===== config.mk =====
export PLATFORM = asap7
export DESIGN_NAME = mem_request_initiator
export DESIGN_NICKNAME = d
export VERILOG_FILES = /design/src/rtl/mem_request_initiator.sv
export SDC_FILE = /design/constraint.sdc
export NUM_CORES = 1
export LEC_CHECK = 0
export BUFFER_PORTS_ARGS = -buffer_cell BUFx4_ASAP7_75t_R
export CAP_MARGIN = 40
export CORE_MARGIN = 0.75
export CORE_UTILIZATION = 40
export CORNER = TC
export DETAILED_ROUTE_END_ITERATION = 6
export MAX_ROUTING_LAYER = M5
export PLACE_DENSITY_LB_ADDON = 0.1
export RECOVER_POWER = 50
export SETUP_SLACK_MARGIN = 40.0
export SYNTH_ARGS = -nofsm -noshare
export SYNTH_HDL_FRONTEND = slang
export SYNTH_SLANG_ARGS = --single-unit
export TNS_END_PERCENT = 1

===== constraint.sdc =====
# times in ps, capacitances in fF
create_clock -name Clock -period 269 [get_ports Clock]
set_input_delay 13.45 -clock Clock [delete_from_list [all_inputs] [get_ports Clock]]
set_output_delay 13.45 -clock Clock [all_outputs]
set_load 3 [all_outputs]

===== src/rtl/mem_request_initiator.sv =====
// Processor-side memory request initiator: arbitrates fetch/data requests,
// drives the memory strobes, waits for MEM_MFC and reports completion or fault.
module mem_request_initiator #(
    parameter int unsigned TIMEOUT_CYCLES = 15
) (
    input  logic        Clock,
    input  logic        Reset,
    input  logic        IF_Req,
    input  logic [31:0] IF_Address,
    output logic        IF_Ack,
    output logic [31:0] IF_Data,
    input  logic        DM_Req,
    input  logic        DM_Write,
    input  logic [31:0] DM_Address,
    input  logic [31:0] DM_Data_Wr,
    output logic        DM_Ack,
    output logic [31:0] DM_Data_Rd,
    output logic        Fault,
    output logic [1:0]  Fault_Code,
    output logic [31:0] Fault_Address,
    output logic        Busy,
    output logic [31:0] MEM_Address,
    output logic [31:0] MEM_Data_In,
    output logic        MEM_Read,
    output logic        MEM_Write,
    input  logic [31:0] MEM_Data_Out,
    input  logic        MEM_MFC,
    input  logic        MEM_ANA_FLAG
);

    typedef enum logic [1:0] {
        S_IDLE  = 2'd0,
        S_ISSUE = 2'd1,
        S_WAIT  = 2'd2,
        S_DONE  = 2'd3
    } state_t;

    localparam logic [7:0] TIMEOUT_LIMIT = 8'(TIMEOUT_CYCLES);
    localparam logic [1:0] CODE_NONE     = 2'b00;
    localparam logic [1:0] CODE_ANA      = 2'b01;
    localparam logic [1:0] CODE_TIMEOUT  = 2'b10;

    state_t      r_state;
    logic        r_is_dm;
    logic        r_write;
    logic [7:0]  r_cnt;
    logic        r_if_ack;
    logic        r_dm_ack;
    logic [31:0] r_if_data;
    logic [31:0] r_dm_data;
    logic        r_fault;
    logic [1:0]  r_fault_code;
    logic [31:0] r_fault_addr;
    logic        r_busy;
    logic [31:0] r_mem_addr;
    logic [31:0] r_mem_wdata;
    logic        r_mem_read;
    logic        r_mem_write;

    always_ff @(posedge Clock) begin
        if (Reset) begin
            r_state      <= S_IDLE;
            r_is_dm      <= 1'b0;
            r_write      <= 1'b0;
            r_cnt        <= 8'd0;
            r_if_ack     <= 1'b0;
            r_dm_ack     <= 1'b0;
            r_if_data    <= 32'd0;
            r_dm_data    <= 32'd0;
            r_fault      <= 1'b0;
            r_fault_code <= CODE_NONE;
            r_fault_addr <= 32'd0;
            r_busy       <= 1'b0;
            r_mem_addr   <= 32'd0;
            r_mem_wdata  <= 32'd0;
            r_mem_read   <= 1'b0;
            r_mem_write  <= 1'b0;
        end else begin
            // Ack and Fault are single-cycle pulses raised only on entry to DONE
            r_if_ack <= 1'b0;
            r_dm_ack <= 1'b0;
            r_fault  <= 1'b0;
            case (r_state)
                S_IDLE: begin
                    if (DM_Req) begin
                        r_is_dm     <= 1'b1;
                        r_write     <= DM_Write;
                        r_mem_addr  <= DM_Address;
                        r_mem_wdata <= DM_Data_Wr;
                        r_mem_read  <= ~DM_Write;
                        r_mem_write <= DM_Write;
                        r_cnt       <= 8'd0;
                        r_busy      <= 1'b1;
                        r_state     <= S_ISSUE;
                    end else if (IF_Req) begin
                        r_is_dm     <= 1'b0;
                        r_write     <= 1'b0;
                        r_mem_addr  <= IF_Address;
                        r_mem_read  <= 1'b1;
                        r_mem_write <= 1'b0;
                        r_cnt       <= 8'd0;
                        r_busy      <= 1'b1;
                        r_state     <= S_ISSUE;
                    end
                end
                S_ISSUE: begin
                    r_state <= S_WAIT;
                end
                S_WAIT: begin
                    if (MEM_MFC) begin
                        if (MEM_ANA_FLAG) begin
                            r_fault_code <= CODE_ANA;
                            r_fault_addr <= r_mem_addr;
                            r_fault      <= 1'b1;
                        end else begin
                            r_fault_code <= CODE_NONE;
                            if (!r_write && r_is_dm)  r_dm_data <= MEM_Data_Out;
                            if (!r_write && !r_is_dm) r_if_data <= MEM_Data_Out;
                        end
                        r_mem_read  <= 1'b0;
                        r_mem_write <= 1'b0;
                        r_dm_ack    <= r_is_dm;
                        r_if_ack    <= ~r_is_dm;
                        r_state     <= S_DONE;
                    end else if (r_cnt >= TIMEOUT_LIMIT) begin
                        r_fault_code <= CODE_TIMEOUT;
                        r_fault_addr <= r_mem_addr;
                        r_fault      <= 1'b1;
                        r_mem_read   <= 1'b0;
                        r_mem_write  <= 1'b0;
                        r_dm_ack     <= r_is_dm;
                        r_if_ack     <= ~r_is_dm;
                        r_state      <= S_DONE;
                    end else begin
                        r_cnt <= r_cnt + 8'd1;
                    end
                end
                S_DONE: begin
                    r_busy  <= 1'b0;
                    r_state <= S_IDLE;
                end
                default: r_state <= S_IDLE;
            endcase
        end
    end

    assign IF_Ack        = r_if_ack;
    assign IF_Data       = r_if_data;
    assign DM_Ack        = r_dm_ack;
    assign DM_Data_Rd    = r_dm_data;
    assign Fault         = r_fault;
    assign Fault_Code    = r_fault_code;
    assign Fault_Address = r_fault_addr;
    assign Busy          = r_busy;
    assign MEM_Address   = r_mem_addr;
    assign MEM_Data_In   = r_mem_wdata;
    assign MEM_Read      = r_mem_read;
    assign MEM_Write     = r_mem_write;

endmodule


===== asap7_excerpts/config.mk =====
# Some lines of asap7/config.mk
# The design's config.mk overrides what is set with ?=.
export DONT_USE_CELLS          = *x1p*_ASAP7* *xp*_ASAP7*
export DONT_USE_CELLS          += SDF* ICG*
export IO_PLACER_H             ?= M4
export IO_PLACER_V             ?= M5
export MIN_ROUTING_LAYER       ?= M2
export MIN_CLK_ROUTING_LAYER   ?= M4
export MAX_ROUTING_LAYER       ?= M7

===== asap7_excerpts/tech.lef =====
# Some lines of asap7/lef/asap7_tech_1x_201209.lef
LAYER M2
  TYPE ROUTING ;
  DIRECTION HORIZONTAL ;
  WIDTH 0.018 ;
  PITCH 0.045 0.036 ;
END M2
LAYER M3
  TYPE ROUTING ;
  DIRECTION VERTICAL ;
  PITCH 0.036 ;
  WIDTH 0.018 ;
END M3
LAYER M4
  TYPE ROUTING ;
  DIRECTION HORIZONTAL ;
  PITCH 0.048 ;
  WIDTH 0.024 ;
END M4
LAYER M5
  TYPE ROUTING ;
  DIRECTION VERTICAL ;
  PITCH 0.048 ;
  WIDTH 0.024 ;
END M5
LAYER M6
  TYPE ROUTING ;
  DIRECTION HORIZONTAL ;
  PITCH 0.064 ;
  WIDTH 0.032 ;
END M6
LAYER M7
  TYPE ROUTING ;
  DIRECTION VERTICAL ;
  PITCH 0.064 ;
  WIDTH 0.032 ;
  TYPE ROUTING ;
  DIRECTION VERTICAL ;
END M7
# Some lines of asap7/lef/asap7sc7p5t_28_R_1x_220121a.lef
SITE asap7sc7p5t
  CLASS CORE ;
  SIZE 0.054 BY 0.270 ;
END asap7sc7p5t

===== asap7_excerpts/setRC.tcl =====
# Some lines of asap7/setRC.tcl
# kohm/um and fF/um, for estimates until the routed wires are extracted.
set_layer_rc -layer M2 -resistance 4.62311E-02 -capacitance 1.84542E-01
set_layer_rc -layer M3 -resistance 3.63251E-02 -capacitance 1.53955E-01
set_layer_rc -layer M4 -resistance 2.03083E-02 -capacitance 1.89434E-01
set_layer_rc -layer M5 -resistance 1.93005E-02 -capacitance 1.71593E-01
set_layer_rc -layer M6 -resistance 1.18619E-02 -capacitance 1.76146E-01
set_layer_rc -layer M7 -resistance 1.25311E-02 -capacitance 1.47030E-01
set_wire_rc -signal -resistance 3.23151E-02 -capacitance 1.73323E-01
set_wire_rc -clock -resistance 5.13971E-02 -capacitance 1.44549E-01

===== asap7_excerpts/cells.lib =====
/* Parts of the Liberty data used for synthesis and timing (excerpt, values as in the source).
   Cells: for some kinds of gate, the type with the most instances after synthesis (run 1). Some
   cells of the worst setup path after synthesis (run 1) are included. Delay tables are given for
   some arcs of that path, cut to the rows and columns near its slews and loads. Further tables are
   examples, with their first few index points only. Units and nominal conditions, the same in each
   file, are given once. Everything else is left out. */
/* asap7/lib/NLDM/asap7sc7p5t_AO_RVT_TT_nldm_211120.lib.gz */
library (asap7sc7p5t_AO_RVT_TT_nldm_211120) {
  delay_model : table_lookup;
  capacitive_load_unit (1,ff);
  leakage_power_unit : "1pW";
  time_unit : "1ps";
  voltage_unit : "1V";
  nom_temperature : 25;
  nom_voltage : 0.7;
  operating_conditions (PVT_0P7V_25C) {
    process : 1;
    temperature : 25;
    voltage : 0.7;
  }
  cell (AO21x1_ASAP7_75t_R) {
    area : 0.08748;
    leakage_power () {
      value : 121.333;
    }
    pin (Y) {
      direction : output;
      function : "(A1 * A2) + (B)";
    }
    pin (A1) {
      direction : input;
      capacitance : 0.556025;
    }
    pin (A2) {
      direction : input;
      capacitance : 0.57002;
    }
    pin (B) {
      direction : input;
      capacitance : 0.570737;
    }
  }
}
/* asap7/lib/NLDM/asap7sc7p5t_INVBUF_RVT_TT_nldm_220122.lib.gz */
library (asap7sc7p5t_INVBUF_RVT_TT_nldm_211120) {
  lu_table_template (delay_template_7x7_x1) {
    variable_1 : input_net_transition;
    variable_2 : total_output_net_capacitance;
  }
  cell (BUFx2_ASAP7_75t_R) {
    area : 0.0729;
    leakage_power () {
      value : 136.426;
    }
    pin (Y) {
      direction : output;
      function : "A";
    }
    pin (A) {
      direction : input;
      capacitance : 0.534279;
    }
  }
  cell (BUFx3_ASAP7_75t_R) {
    area : 0.08748;
    pin (Y) {
      direction : output;
      function : "A";
      timing () {
        related_pin : "A";
        timing_sense : positive_unate;
        timing_type : combinational;
        cell_rise (delay_template_7x7_x1) {
          index_1 ("10, 20");
          index_2 ("1.44, 2.88, 5.76, 11.52");
          values ( \
            "17.108, 19.5031, 23.7218, 31.6066", \
            "20.3993, 22.7706, 26.961, 34.7612" \
          );
        }
      }
    }
    pin (A) {
      direction : input;
      capacitance : 0.62959;
    }
  }
  cell (INVx1_ASAP7_75t_R) {
    area : 0.04374;
    leakage_power () {
      value : 51.1588;
    }
    pin (Y) {
      direction : output;
      function : "!A";
    }
    pin (A) {
      direction : input;
      capacitance : 0.619928;
    }
  }
}
/* asap7/lib/NLDM/asap7sc7p5t_OA_RVT_TT_nldm_211120.lib.gz */
library (asap7sc7p5t_OA_RVT_TT_nldm_211120) {
  lu_table_template (delay_template_7x7_x1) {
    variable_1 : input_net_transition;
    variable_2 : total_output_net_capacitance;
  }
  cell (OA211x2_ASAP7_75t_R) {
    area : 0.11664;
    leakage_power () {
      value : 158.446;
    }
    pin (Y) {
      direction : output;
      function : "(A1 * B * C) + (A2 * B * C)";
    }
    pin (A1) {
      direction : input;
      capacitance : 0.488092;
    }
    pin (A2) {
      direction : input;
      capacitance : 0.516908;
    }
    pin (B) {
      direction : input;
      capacitance : 0.393812;
    }
    pin (C) {
      direction : input;
      capacitance : 0.404454;
    }
  }
  cell (OA31x2_ASAP7_75t_R) {
    area : 0.2187;
    pin (Y) {
      direction : output;
      function : "(A1 * B1) + (A2 * B1) + (A3 * B1)";
      timing () {
        related_pin : "A3";
        timing_sense : positive_unate;
        timing_type : combinational;
        cell_rise (delay_template_7x7_x1) {
          index_1 ("10, 20");
          index_2 ("1.44, 2.88, 5.76");
          values ( \
            "26.418, 30.3392, 36.9512", \
            "29.3961, 33.2785, 39.8913" \
          );
        }
      }
    }
    pin (A1) {
      direction : input;
      capacitance : 0.881756;
    }
    pin (A2) {
      direction : input;
      capacitance : 0.886317;
    }
    pin (A3) {
      direction : input;
      capacitance : 1.06364;
    }
    pin (B1) {
      direction : input;
      capacitance : 0.5018;
    }
  }
}
/* asap7/lib/NLDM/asap7sc7p5t_SEQ_RVT_TT_nldm_220123.lib */
library (asap7sc7p5t_SEQ_RVT_TT_nldm_220123) {
  lu_table_template (delay_template_7x7) {
    variable_1 : input_net_transition;
    variable_2 : total_output_net_capacitance;
  }
  power_lut_template (passive_power_template_7x1) {
    variable_1 : input_transition_time;
  }
  cell (DFFHQNx1_ASAP7_75t_R) {
    area : 0.2916;
    leakage_power () {
      value : 229.737;
    }
    pin (QN) {
      direction : output;
      function : "IQN";
      timing () {
        related_pin : "CLK";
        timing_sense : non_unate;
        timing_type : rising_edge;
        cell_rise (delay_template_7x7) {
          index_1 ("5, 10");
          index_2 ("1.44, 2.88, 5.76");
          values ( \
            "51.7585, 59.6949, 73.0025", \
            "53.4897, 61.4278, 74.7336" \
          );
        }
      }
    }
    pin (CLK) {
      direction : input;
      capacitance : 0.474736;
      internal_power () {
        when : "(!D * !QN)";
        fall_power (passive_power_template_7x1) {
          index_1 ("5, 10");
          values ( \
            "0.573837, 0.570405" \
          );
        }
      }
    }
    pin (D) {
      direction : input;
      capacitance : 0.558822;
    }
    ff (IQN,IQNN) {
      clocked_on : "CLK";
      next_state : "!D";
    }
  }
}
/* asap7/lib/NLDM/asap7sc7p5t_SIMPLE_RVT_TT_nldm_211120.lib.gz */
library (asap7sc7p5t_SIMPLE_RVT_TT_nldm_211120) {
  lu_table_template (delay_template_7x7_x1) {
    variable_1 : input_net_transition;
    variable_2 : total_output_net_capacitance;
  }
  cell (AND4x1_ASAP7_75t_R) {
    area : 0.10206;
    pin (Y) {
      direction : output;
      function : "(A * B * C * D)";
      timing () {
        related_pin : "C";
        timing_sense : positive_unate;
        timing_type : combinational;
        cell_rise (delay_template_7x7_x1) {
          index_1 ("5, 10, 20, 40, 80");
          index_2 ("0.72, 1.44, 2.88");
          values ( \
            "29.1227, 33.2844, 40.2622", \
            "30.149, 34.2981, 41.2794", \
            "31.9729, 36.1195, 43.0939", \
            "35.315, 39.5005, 46.5106", \
            "40.4174, 44.717, 51.9098" \
          );
        }
      }
    }
    pin (A) {
      direction : input;
      capacitance : 0.59462;
    }
    pin (B) {
      direction : input;
      capacitance : 0.552521;
    }
    pin (C) {
      direction : input;
      capacitance : 0.549304;
    }
    pin (D) {
      direction : input;
      capacitance : 0.567779;
    }
  }
  cell (OR4x1_ASAP7_75t_R) {
    area : 0.10206;
    pin (Y) {
      direction : output;
      function : "(A) + (B) + (C) + (D)";
      timing () {
        related_pin : "A";
        timing_sense : positive_unate;
        timing_type : combinational;
        cell_rise (delay_template_7x7_x1) {
          index_1 ("20, 40, 80");
          index_2 ("0.72, 1.44");
          values ( \
            "18.1063, 21.1593", \
            "21.9844, 25.084", \
            "26.9905, 30.1894" \
          );
        }
      }
    }
    pin (A) {
      direction : input;
      capacitance : 0.596175;
    }
    pin (B) {
      direction : input;
      capacitance : 0.551855;
    }
    pin (C) {
      direction : input;
      capacitance : 0.547777;
    }
    pin (D) {
      direction : input;
      capacitance : 0.567232;
    }
  }
}

Yosys cells after proc, flatten, opt, wreduce, memory -nomap -nowiden --
Cells that the tools add are included.
Storage, ports and cells: output and inout bits 168, bits of input ports 135, bits in registers 180, logic and storage cells 86
Cells by class: muxes and demuxes 36, reductions and logical operators 20, magnitude comparators 1, eq/ne operators 8, bitwise logic cells 4, $add $sub $neg 1
Operators by type and width (number):
- 32-bit two-way mux | 5
- 8-bit two-way mux | 4
- 1-bit two-way mux | 16
- 8-bit one-hot mux with 2 select lines | 1
- 2-bit two-way mux | 6
- 4-bit AND reduction | 3
- 2-bit AND reduction | 5
- 8-bit by 1-bit adder with 8-bit output, second input constant | 1
- 8-bit by 4-bit greater-or-equal comparator with 1-bit output, second input constant | 1
- 2-bit one-hot mux with 4 select lines | 1
- 2-bit nonzero test | 4
- 3-bit != test, second input constant | 2
- 1-bit one-hot mux with 2 select lines | 3
- 3-bit AND reduction | 2
- 2-bit == test, second input constant | 2
- 2-bit != test, second input constant | 2
- 1-bit inverter | 4
- 2-bit by 1-bit == test with 1-bit output, second input constant | 1
- 1-bit logical AND | 2
- 1-bit logical NOT | 2
- 2-bit logical NOT | 1
- 2-bit by 1-bit != test with 1-bit output, second input constant | 1
- 2-bit OR reduction | 1

Depth between registers and ports, before layout --
Gate-level depths: netlist (run 1).
depth after elaboration 4, gate-level depth with buffers 6, depth with buffers taken out 4

Worst setup path after synthesis (run 1) --
OpenSTA, ideal clock, no wires.
kind reg2reg, start register r_cnt[0], end register r_cnt[1], cell stages (with the launch flop) 7, path slack 18.0 ps, arrival 231.1 ps, clock period less this slack 251.0 ps, required time 249.0 ps, cells stage by stage DFFHQNx1 -> OR4x1 -> AND4x1 -> BUFx3 -> BUFx3 -> AND4x1 -> OA31x2
Between the ends: longest elaborated chain between the ends 4
RTL lines:
- from (decl) | RTL line 46 | logic [7:0] r_cnt;
- from (signal assigned) | RTL line 135 | r_cnt <= r_cnt + 8'd1;
- 8-bit by 1-bit adder with 8-bit output | RTL line 135
- 8-bit two-way mux | RTL line 125 | end else if (r_cnt >= TIMEOUT_LIMIT) begin
- 8-bit two-way mux | RTL line 110 | if (MEM_MFC) begin
- 8-bit one-hot mux with 2 select lines | RTL line 83 | case (r_state)
Parallel ways exist; a longest one is shown, timed or not. The select of a mux whose other input is x is not followed. A chain may end at the register's enable or synchronous reset.

Final worst setup path (run 1) --
start register r_state[0], end register r_dm_data[1], in the netlist DM_Data_Rd[1]
Between the ends: longest elaborated chain between the ends 2
RTL lines:
- from (decl) | RTL line 43 | state_t r_state;
- from (signal assigned) | RTL line 62 | r_state <= S_IDLE;
- from (signal assigned) | RTL line 94 | r_state <= S_ISSUE;
- from (signal assigned) | RTL line 103 | r_state <= S_ISSUE;
- 2-bit == test | RTL line 83
- 4-bit AND reduction (no source line)
- to (signal assigned) | RTL line 117 | if (!r_write && r_is_dm) r_dm_data <= MEM_Data_Out;
- to (decl) | RTL line 50 | logic [31:0] r_dm_data;
Every way passes these cells.

Cells and area after synthesis (run 1), for the excerpt's cell types --
Instances and area:
- DFFHQNx1 | number 180, total area 52.488 um^2
- INVx1 | number 180, total area 7.873 um^2
- OA211x2 | number 161, total area 18.779 um^2
- AO21x1 | number 101, total area 8.835 um^2
- BUFx2 | number 59, total area 4.301 um^2
- BUFx3 | number 12, total area 1.050 um^2
- AND4x1 | number 3, total area 0.306 um^2
- OA31x2 | number 1, total area 0.219 um^2
- OR4x1 | number 1, total area 0.102 um^2
- types not in the excerpt (21) | number 183, total area 18.298 um^2
- all cells | number 881, total area 112.251 um^2

Slew, load and delay along the worst setup path after synthesis (run 1) --
OpenSTA, ideal clock, no wires.
Start of the path: kind reg2reg, clock arrival at the launching flip-flop 0.0 ps
Arcs:
- DFFHQNx1 | timing arc CLK -> QN, transitions rise -> rise, slew at the input 0.0 ps, load 4.67 fF, cell delay 66.3 ps, output arrival 66.3 ps
- OR4x1 | timing arc A -> Y, transitions rise -> rise, slew at the input 51.9 ps, load 0.55 fF, cell delay 22.7 ps, output arrival 89.0 ps
- AND4x1 | timing arc C -> Y, transitions rise -> rise, slew at the input 9.4 ps, load 0.63 fF, cell delay 29.5 ps, output arrival 118.5 ps
- BUFx3 | timing arc A -> Y, transitions rise -> rise, slew at the input 14.1 ps, load 2.82 fF, cell delay 20.7 ps, output arrival 139.2 ps
- BUFx3 | timing arc A -> Y, transitions rise -> rise, slew at the input 12.8 ps, load 9.33 fF, cell delay 29.5 ps, output arrival 168.7 ps
- AND4x1 | timing arc C -> Y, transitions rise -> rise, slew at the input 31.3 ps, load 1.06 fF, cell delay 35.8 ps, output arrival 204.6 ps
- OA31x2 | timing arc A3 -> Y, transitions rise -> rise, slew at the input 18.3 ps, load 0.56 fF, cell delay 26.5 ps, output arrival 231.1 ps
At the end point: arrival 231.1 ps, required time 249.0 ps, path slack 18.0 ps

==> results.json, run 1 <==
{
  "cts.sinks": 180,
  "rows": 61,
  "layout.cells.non_filler": 1574,
  "slowest_delay_ps": 68,
  "p_int_mw": 1.528,
  "rsz0062_at_grt": "yes",
  "worstReg2RegEnd": "DM_Data_Rd[1]",
  "layout_common_cells": "303 x BUFx4, 270 x BUFx2, 179 x INVx1",
  "p_per_area_mw_per_mm2": 12410,
  "antenna_left": 0,
  "fin_hold_ws_ps": 3.320,
  "grt_util_m3": 0.2134,
  "outcome": "finished clean",
  "drt_iter0_drc": 224,
  "finClkSkew_ps": 5.951,
  "postLayoutCoreUtil": 0.6196,
  "grtUsageTotal": 0.1360,
  "final_net_count": 1575,
  "cp_max_fo": 16,
  "gr-usage-m4": 0.03703,
  "drt-wirelength-per-cell_um": 1.855,
  "period_minus_slack_ps": 243.1,
  "synth_top_area_cell": "DFFHQNx1",
  "core_region_area_um2": 275.7,
  "required_ps": 346,
  "final_common_cell": "BUFx4",
  "peakVddDrop_mv": 4.518,
  "hold_end": "DM_Data_Rd[21]",
  "rr_startpoint": "r_state[0]",
  "clkPwrFrac": 0.308,
  "yosys_warnings": 1,
  "dp.cells": 1270,
  "gp_congestion": 0.5760,
  "grt_max_degree": 53,
  "finalHoldViolations": 0,
  "drt_pre_antenna_iters": 4,
  "clockRootBuffer": "BUFx4",
  "dpl_worst_slack_ps": 19.53,
  "ys_seq_area_frac": 0.4676,
  "use_m2": 0.2241,
  "p_sw_mw": 0.5917,
  "area_growth_pct": 52.19,
  "grt_pass1_vias": 9642,
  "syn_nets": 1016,
  "crit_arrival_ps": 320,
  "max_cap_viol_count": 0,
  "antenna-diode-count": 0,
  "drc": 0,
  "die-width_um": 18.25,
  "dp_hpwl_um": 1984,
  "maxSlewViolCount": 0,
  "yosys-top-cells-area": "DFFHQNx1 47%, OA211x2 17%, AO21x1 7.9%",
  "total_power_mw": 2.120,
  "gr-total-overflow": 0,
  "m2_length_um": 1140,
  "hold_path_startpoint": "MEM_Data_Out[21]",
  "worstMarginPinSlew_ps": 84.54,
  "h-tree-depth": 4,
  "critPathSlowestCell": "DFFHQNx2",
  "initial_core_util": 0.4071,
  "cts_buffers": 17,
  "r2r_setup_slack_ps": 26,
  "synthCells": 881,
  "netlist_area_um2": 112.3,
  "fin_crit_sh": 0.9039,
  "pin_count": 303,
  "routed-via-count": 9879,
  "hold_class": "in2reg",
  "swShare": 0.2791,
  "slew_headroom": 0.7358,
  "avgSynthCellArea_um2": 0.1274,
  "max_freq_ghz": 4.113,
  "grt_pass1_wl_um": 4620,
  "crit_path_start_kind": "flop",
  "vias_per_cell": 6.276,
  "drt-total-wl_um": 2920,
  "r2r_cells": 5,
  "setup_tns_ps": 0,
  "ys_ff_latch": 180,
  "dr_wl_m4_um": 214,
  "cts_tree": "done",
  "fin_ws_ps": 25.85,
  "ys_types": 30,
  "synth_ff_type": "DFFHQNx1",
  "die-area_um2": 333.1,
  "final_cell_area_um2": 170.8,
  "die_h_um": 18.25,
  "synthArstFlopShare": 0,
  "clk_pin_slew_worst_paths_ps": 19,
  "synth_top_area_frac": 0.4676,
  "post_route_cells_drive_above_1_share": 0.6171,
  "power_frac_seq": 0.423,
  "placed_cell_area_um2": 144.9,
  "p_leak_nw": 179.9,
  "worstPathCellList": "INVx4, OR5x2, BUFx6f, OR3x1, OA211x2",
  "end_kind": "flop",
  "critPathKind": "reg2reg",
  "clock_path_buffers": 2,
  "worstHoldPathCells": 4,
  "busiest_layer": "M2",
  "clock_latency_ps": 85,
  "setup_violations": 0,
  "numPortBuffers": 302,
  "p_comb_frac": 0.269,
  "route.m3.wl_um": 1422
}
[power by group through the flow]
| stage | sequential (mW) | combinational, mW | clock, mW |
|---|---|---|---|
| after floorplan | 0.923 | 0.323 | 0 |
| after global placement | 0.926 | 0.493 | 0 |
| after detailed placement | 0.926 | 0.494 | 0 |
| after CTS | 0.898 | 0.564 | 0.660 |
| after global routing | 0.898 | 0.597 | 0.681 |
| final | 0.896 | 0.570 | 0.653 |
[logic make-up after synthesis]
group,count (synthesis),synth area share
buffers and inverters,258,0.1248
AOI/OAI and AO/OA,313,0.3021
DFF,180,0.4676
and+or+nand+nor,130,0.1055
[final cells by class]
type                       count  area (µm²)
sequential                   180       52.52
inverter                     183       8.106
clock inverter                11       1.750
multi-input combinational    443       45.75
timing repair buffer         615       55.16
fill                        1448       104.9
tap                          122       3.558
clock buffer                  20       3.995
[worst max-delay path by stage]
stage               startpoint                to  slack (ps)  cells after the start
floorplan             r_cnt[0]          r_cnt[1]          26                      6
global placement      r_cnt[3]  Fault_Address[6]          23                      6
detailed placement  r_state[1]     DM_Data_Rd[8]          20                      5
CTS                 r_state[1]    DM_Data_Rd[22]          29                      4
global route        r_state[1]   MEM_Address[24]          19                      4
finish              r_state[0]     DM_Data_Rd[1]          26                      5
[flip-flops by register name, indices dropped and copies added, names as in the netlist]
name / count
Busy: 1
DM_Ack: 1
DM_Data_Rd: 32
Fault: 1
Fault_Address: 32
Fault_Code: 2
IF_Ack: 1
IF_Data: 32
MEM_Address: 32
MEM_Data_In: 32
MEM_Read: 1
MEM_Write: 1
r_cnt: 8
r_is_dm: 1
r_state: 2
r_write: 1
[per-layer routing]
layer / up-vias / share of wire
M1: 4057 / -
M2: 5131 / 0.39
M3: 511 / 0.49
M4: 180 / 0.073
M5: 0 / 0.049
M6: 0 / 0
M7: - / 0
[critical path, delay by kind of cell, from the launching register on]
| kind | cells | cell delay [ps] |
|---|---|---|
| AND/OR/NAND/NOR | 2 | 90 |
| flip-flops | 1 | 68 |
| buffers and inverters | 2 | 40 |
| AO/OA/AOI/OAI | 1 | 35 |
[synth_stat cells (2+ instances only)]
cell      count
OR2x2        34
AND4x1        3
OA211x2     161
NOR2x1        2
AOI21x1       2
INVx2         2
BUFx3        12
NAND2x1       3
DFFHQNx1    180
AND3x1        7
AND2x2       37
OAI21x1      35
AO21x1      101
OA21x2        7
INVx1       180
BUFx6f        4
AOI211x1      3
OR3x1        38
BUFx2        59
[timing repair]
action | CTS | global route
endpoints found under the setup margin | 157 | 170
pin swaps | 0 | 1
endpoints found under the hold margin | 139 | 28
setup buffers | 4 | 1
resized for setup | 5 | 1
hold buffers | 245 | 23
No activity file was read; power rests on OpenSTA's default activity.
==> run 2, diff against run 1 <==
Settings changed: CAP_MARGIN 40 to 15, CORE_MARGIN 0.75 to default, HOLD_SLACK_MARGIN from default to 5.0.
==> results.json, run 2 (same netlist as run 1, synthesis figures left out) <==
{
  "post_route_cells_drive_above_1_share": 0.6260,
  "grt_max_degree": 40,
  "core_region_area_um2": 274.8,
  "period_minus_slack_ps": 251.3,
  "peakVddDrop_mv": 6.404,
  "grt_pass1_wl_um": 4719,
  "vias_per_cell": 6.276,
  "end_kind": "flop",
  "critPathKind": "reg2reg",
  "gr-total-overflow": 0,
  "hold_end": "MEM_Address[31]",
  "drc": 0,
  "slew_headroom": 0.7141,
  "drt_pre_antenna_iters": 4,
  "antenna_left": 0,
  "placed_cell_area_um2": 144.6,
  "cp_max_fo": 18,
  "grt_pass1_vias": 9697,
  "finalHoldViolations": 0,
  "setup_violations": 0,
  "dp_hpwl_um": 2030,
  "worstPathCellList": "INVx4, OR5x2, BUFx6f, OR3x1, OA211x2",
  "die-width_um": 18.75,
  "gp_congestion": 0.5684,
  "r2r_cells": 5,
  "worstReg2RegEnd": "DM_Data_Rd[10]",
  "final_cell_area_um2": 174.9,
  "cts_tree": "done",
  "outcome": "finished clean",
  "cts.sinks": 180,
  "dp.cells": 1265,
  "finClkSkew_ps": 5.783,
  "maxSlewViolCount": 0,
  "slowest_delay_ps": 77,
  "max_cap_viol_count": 0,
  "fin_crit_sh": 0.9341,
  "r2r_setup_slack_ps": 18,
  "clk_pin_slew_worst_paths_ps": 17,
  "hold_class": "in2reg",
  "routed-via-count": 10080,
  "pin_count": 303,
  "layout_common_cells": "305 x BUFx2, 303 x BUFx4, 179 x DFFHQNx1, 179 x INVx1, 161 x OA211x2",
  "h-tree-depth": 4,
  "numPortBuffers": 302,
  "p_per_area_mw_per_mm2": 12770,
  "critPathSlowestCell": "DFFHQNx1",
  "worstHoldPathCells": 5,
  "drt_iter0_drc": 197,
  "worstMarginPinSlew_ps": 91.50,
  "rsz0062_at_grt": "yes",
  "crit_arrival_ps": 330,
  "initial_core_util": 0.4085,
  "area_growth_pct": 55.84,
  "hold_path_startpoint": "DM_Address[31]",
  "rows": 61,
  "final_net_count": 1607,
  "antenna-diode-count": 0,
  "final_common_cell": "BUFx2",
  "die_h_um": 18.75,
  "rr_startpoint": "r_state[0]",
  "clock_latency_ps": 86,
  "drt-wirelength-per-cell_um": 1.912,
  "clock_path_buffers": 2,
  "max_freq_ghz": 3.980,
  "required_ps": 348,
  "cts_buffers": 17,
  "p_leak_nw": 184.5,
  "clockRootBuffer": "BUFx4",
  "drt-total-wl_um": 3070,
  "layout.cells.non_filler": 1606,
  "grtUsageTotal": 0.1348,
  "setup_tns_ps": 0,
  "die-area_um2": 351.6,
  "crit_path_start_kind": "flop"
}
[run 2: cell types whose count changed in the layout (fill, tap and decap cells not counted), moves of 3 or more]
| cell | change |
|---|---|
| BUFx2 | +35 |
| BUFx3 | -9 |
| BUFx24 | +3 |
| BUFx6f | +3 |
| INVx5 | -3 |
[run 2: worst max path at each step]
stage	start	end	slack, ps	cells after the start
finish	r_state[0]	DM_Data_Rd[10]	18	5
global route	r_state[0]	DM_Data_Rd[1]	13	5
CTS	r_cnt[7]	Fault_Code[1]	26	5
detailed placement	r_state[1]	DM_Data_Rd[0]	12	5
global placement	r_state[1]	DM_Data_Rd[6]	16	5
floorplan	r_cnt[0]	r_cnt[1]	26	6
[run 2: power breakdown]
group / switching, mW / internal, mW / total (mW)
combinational: 0.250 / 0.327 / 0.577
clock: 0.326 / 0.434 / 0.760
sequential: 0.0227 / 0.875 / 0.898
total: 0.598 / 1.64 / 2.23
[run 2: what timing repair did]
action | CTS | global route
pin swaps | 2 | 1
endpoints found under the hold margin | 143 | 35
setup buffers | 6 | 1
gates cloned | 1 | 0
hold buffers | 263 | 39
setup endpoints to repair | 172 | 172
resized for setup | 15 | 1
[run 2: area by class of cell]
type / count / area, µm²
fillers: 1413 / 99.89
repair buffers: 647 / 57.98
flip-flops and latches: 180 / 52.50
multi-input cells: 443 / 45.82
inverters: 183 / 8.106
clock buffers: 23 / 5.263
well taps: 122 / 3.558
clock inverters: 8 / 1.691
[run 2: through the flow]
step / power (mW) / hold WS, ps / setup WS, ps / utilization
floorplan: 1.245 / 27.41 / 25.51 / -
global placement: 1.418 / 37.25 / 16.15 / 0.5262
detailed placement: 1.420 / 37.53 / 11.79 / 0.5262
CTS: 2.233 / -13.64 / 26.42 / 0.6259
global route: 2.292 / 7.268 / 12.75 / 0.6365
finish: 2.234 / 10.47 / 17.73 / 0.6365
[run 2: critical path, delay by kind of cell, from the launching register on]
kind / cells / cell delay [ps]
flip-flops: 1 / 77
AO/OA/AOI/OAI: 1 / 35
AND/OR/NAND/NOR: 2 / 86
buffers and inverters: 2 / 43
[run 2: layer usage]
layer | share of wire | GRT usage | vias up | wire [µm]
M4 | 0.095 | 0.03723 | 184 | 291
M7 | 0 | - | - | 0
M6 | 0 | - | 0 | 0
M2 | 0.37 | 0.2204 | 5200 | 1136
M5 | 0.052 | 0.03521 | 0 | 159
M1 | - | - | 4121 | -
M3 | 0.48 | 0.2123 | 574 | 1482
==> run 3, diff against run 2 <==
Settings changed: GPL_TIMING_DRIVEN from default to 0, TNS_END_PERCENT 1 to 100.
Clock period 269 ps to 310 ps, I/O delays scaled along.
==> results.json, run 3 (same netlist as run 1, synthesis figures left out) <==
{
  "setup_violations": 0,
  "worstMarginPinSlew_ps": 63.45,
  "gp_congestion": 0.5955,
  "clockRootBuffer": "BUFx4",
  "drt-total-wl_um": 3124,
  "busiest_layer": "M2",
  "dp.cells": 1304,
  "p_leak_nw": 184.4,
  "crit_arrival_ps": 351,
  "setup_tns_ps": 0,
  "rsz0062_at_grt": "yes",
  "outcome": "finished clean",
  "cp_max_fo": 10,
  "fin_crit_sh": 0.8761,
  "routed-via-count": 10080,
  "gr-usage-m4": 0.04060,
  "p_per_area_mw_per_mm2": 10760,
  "grt_pass1_vias": 9660,
  "worstPathCellList": "BUFx2, OA211x2, BUFx2, BUFx3, OR2x2, OA211x2, BUFx2",
  "grt_pass1_wl_um": 4767,
  "post_route_cells_drive_above_1_share": 0.6323,
  "period_minus_slack_ps": 271.6,
  "critPathSlowestCell": "DFFHQNx1",
  "antenna_left": 0,
  "fin_hold_ws_ps": 11.93,
  "fill_cells": 1520,
  "dr_wl_m4_um": 285,
  "cts_buffers": 17,
  "grt_max_degree": 17,
  "placed_cell_area_um2": 146.5,
  "drt_pre_antenna_iters": 4,
  "end_kind": "flop",
  "area_growth_pct": 55.85,
  "crit_path_start_kind": "flop",
  "cts_tree": "done",
  "crit_family": "buffers and inverters",
  "clock_path_buffers": 2,
  "die-area_um2": 351.6,
  "total_power_mw": 1.883,
  "rows": 61,
  "drt_iter0_drc": 185,
  "finClkSkew_ps": 6.053,
  "finalHoldViolations": 0,
  "vias_per_cell": 6.158,
  "drc": 0,
  "die_h_um": 18.75,
  "worst-path-buf-inv": 4,
  "h-tree-depth": 4,
  "numPortBuffers": 301,
  "clk_pin_slew_worst_paths_ps": 17,
  "initial_core_util": 0.4085,
  "slowest_delay_ps": 49,
  "peakVddDrop_mv": 4.967,
  "grt_util_m3": 0.2165,
  "grtUsageTotal": 0.1383,
  "dp_hpwl_um": 2244,
  "antenna-diode-count": 0,
  "final_net_count": 1639,
  "required_ps": 389,
  "crit_top_cell": "BUFx2",
  "die-width_um": 18.75,
  "pin_count": 303,
  "layout.cells.non_filler": 1637,
  "drt-wirelength-per-cell_um": 1.908,
  "gr-total-overflow": 0,
  "slew_headroom": 0.8017,
  "max_freq_ghz": 3.682,
  "maxSlewViolCount": 0,
  "core_region_area_um2": 274.8,
  "final_cell_area_um2": 174.9,
  "final_common_cell": "BUFx2",
  "use_m2": 0.2234,
  "hold_class": "in2reg",
  "layout_common_cells": "357 x BUFx2, 302 x BUFx4, 180 x INVx1",
  "critPathKind": "reg2reg",
  "clock_latency_ps": 87,
  "max_cap_viol_count": 0,
  "route.m3.wl_um": 1484,
  "m2_length_um": 1181,
  "cts.sinks": 180
}
## run 3: area by class of cell
cell class | count | area [µm²] | share of cell area
plain buffers | 75 | 5.963 | 0.03409
repair buffers | 604 | 52.87 | 0.3022
clock inverters | 10 | 1.852 | 0.01058
well taps | 122 | 3.558 | 0.02034
inverters | 183 | 8.077 | 0.04617
multi-input cells | 443 | 45.81 | 0.2619
flip-flops and latches | 180 | 52.50 | 0.3001
clock buffers | 20 | 4.316 | 0.02467
## run 3: timing repair
action,4_1_cts,5_1_grt
hold buffers,268,31
setup buffers,0,4
setup endpoints to repair,0,47
endpoints found under the hold margin,140,19
gates resized for setup,0,7
## run 3: power breakdown
part | internal [mW] | switching [mW] | total, mW
registers | 0.759 | 0.0168 | 0.776
clock network | 0.313 | 0.281 | 0.594
logic | 0.289 | 0.224 | 0.513
total | 1.36 | 0.522 | 1.88
## run 3: tightest hold or removal path, delay by kind of cell
family	cells	cell delay [ps]
buffers and inverters	4	65
AOI/OAI and AO/OA	1	9
and+or+nand+nor	1	19
## run 3: metal layers
metal	part of all wire	up-vias
M3	0.48	540
M6	0	0
M7	0	-
M4	0.091	193
M1	-	4184
M5	0.055	0
M2	0.38	5163
## run 3: final timing paths
| path | start | to | slack (ps) | cells past startpoint |
|---|---|---|---|---|
| worst max-delay path | r_state[1] | MEM_Address[1] | 38 | 7 |
| worst min-delay path | DM_Write | MEM_Write | 12 | 6 |
| worst max register to register | r_state[1] | MEM_Address[1] | 38 | 7 |
| worst min register to register | r_cnt[7] | r_cnt[7] | 51 | 1 |
## run 3: through the flow
step	util	setup slack, ps
finish	0.6366	38.42
floorplan	-	58.97
CTS	0.6267	43.97
global placement	0.5332	44.46
global route	0.6366	30.16
detailed placement	0.5332	44.13
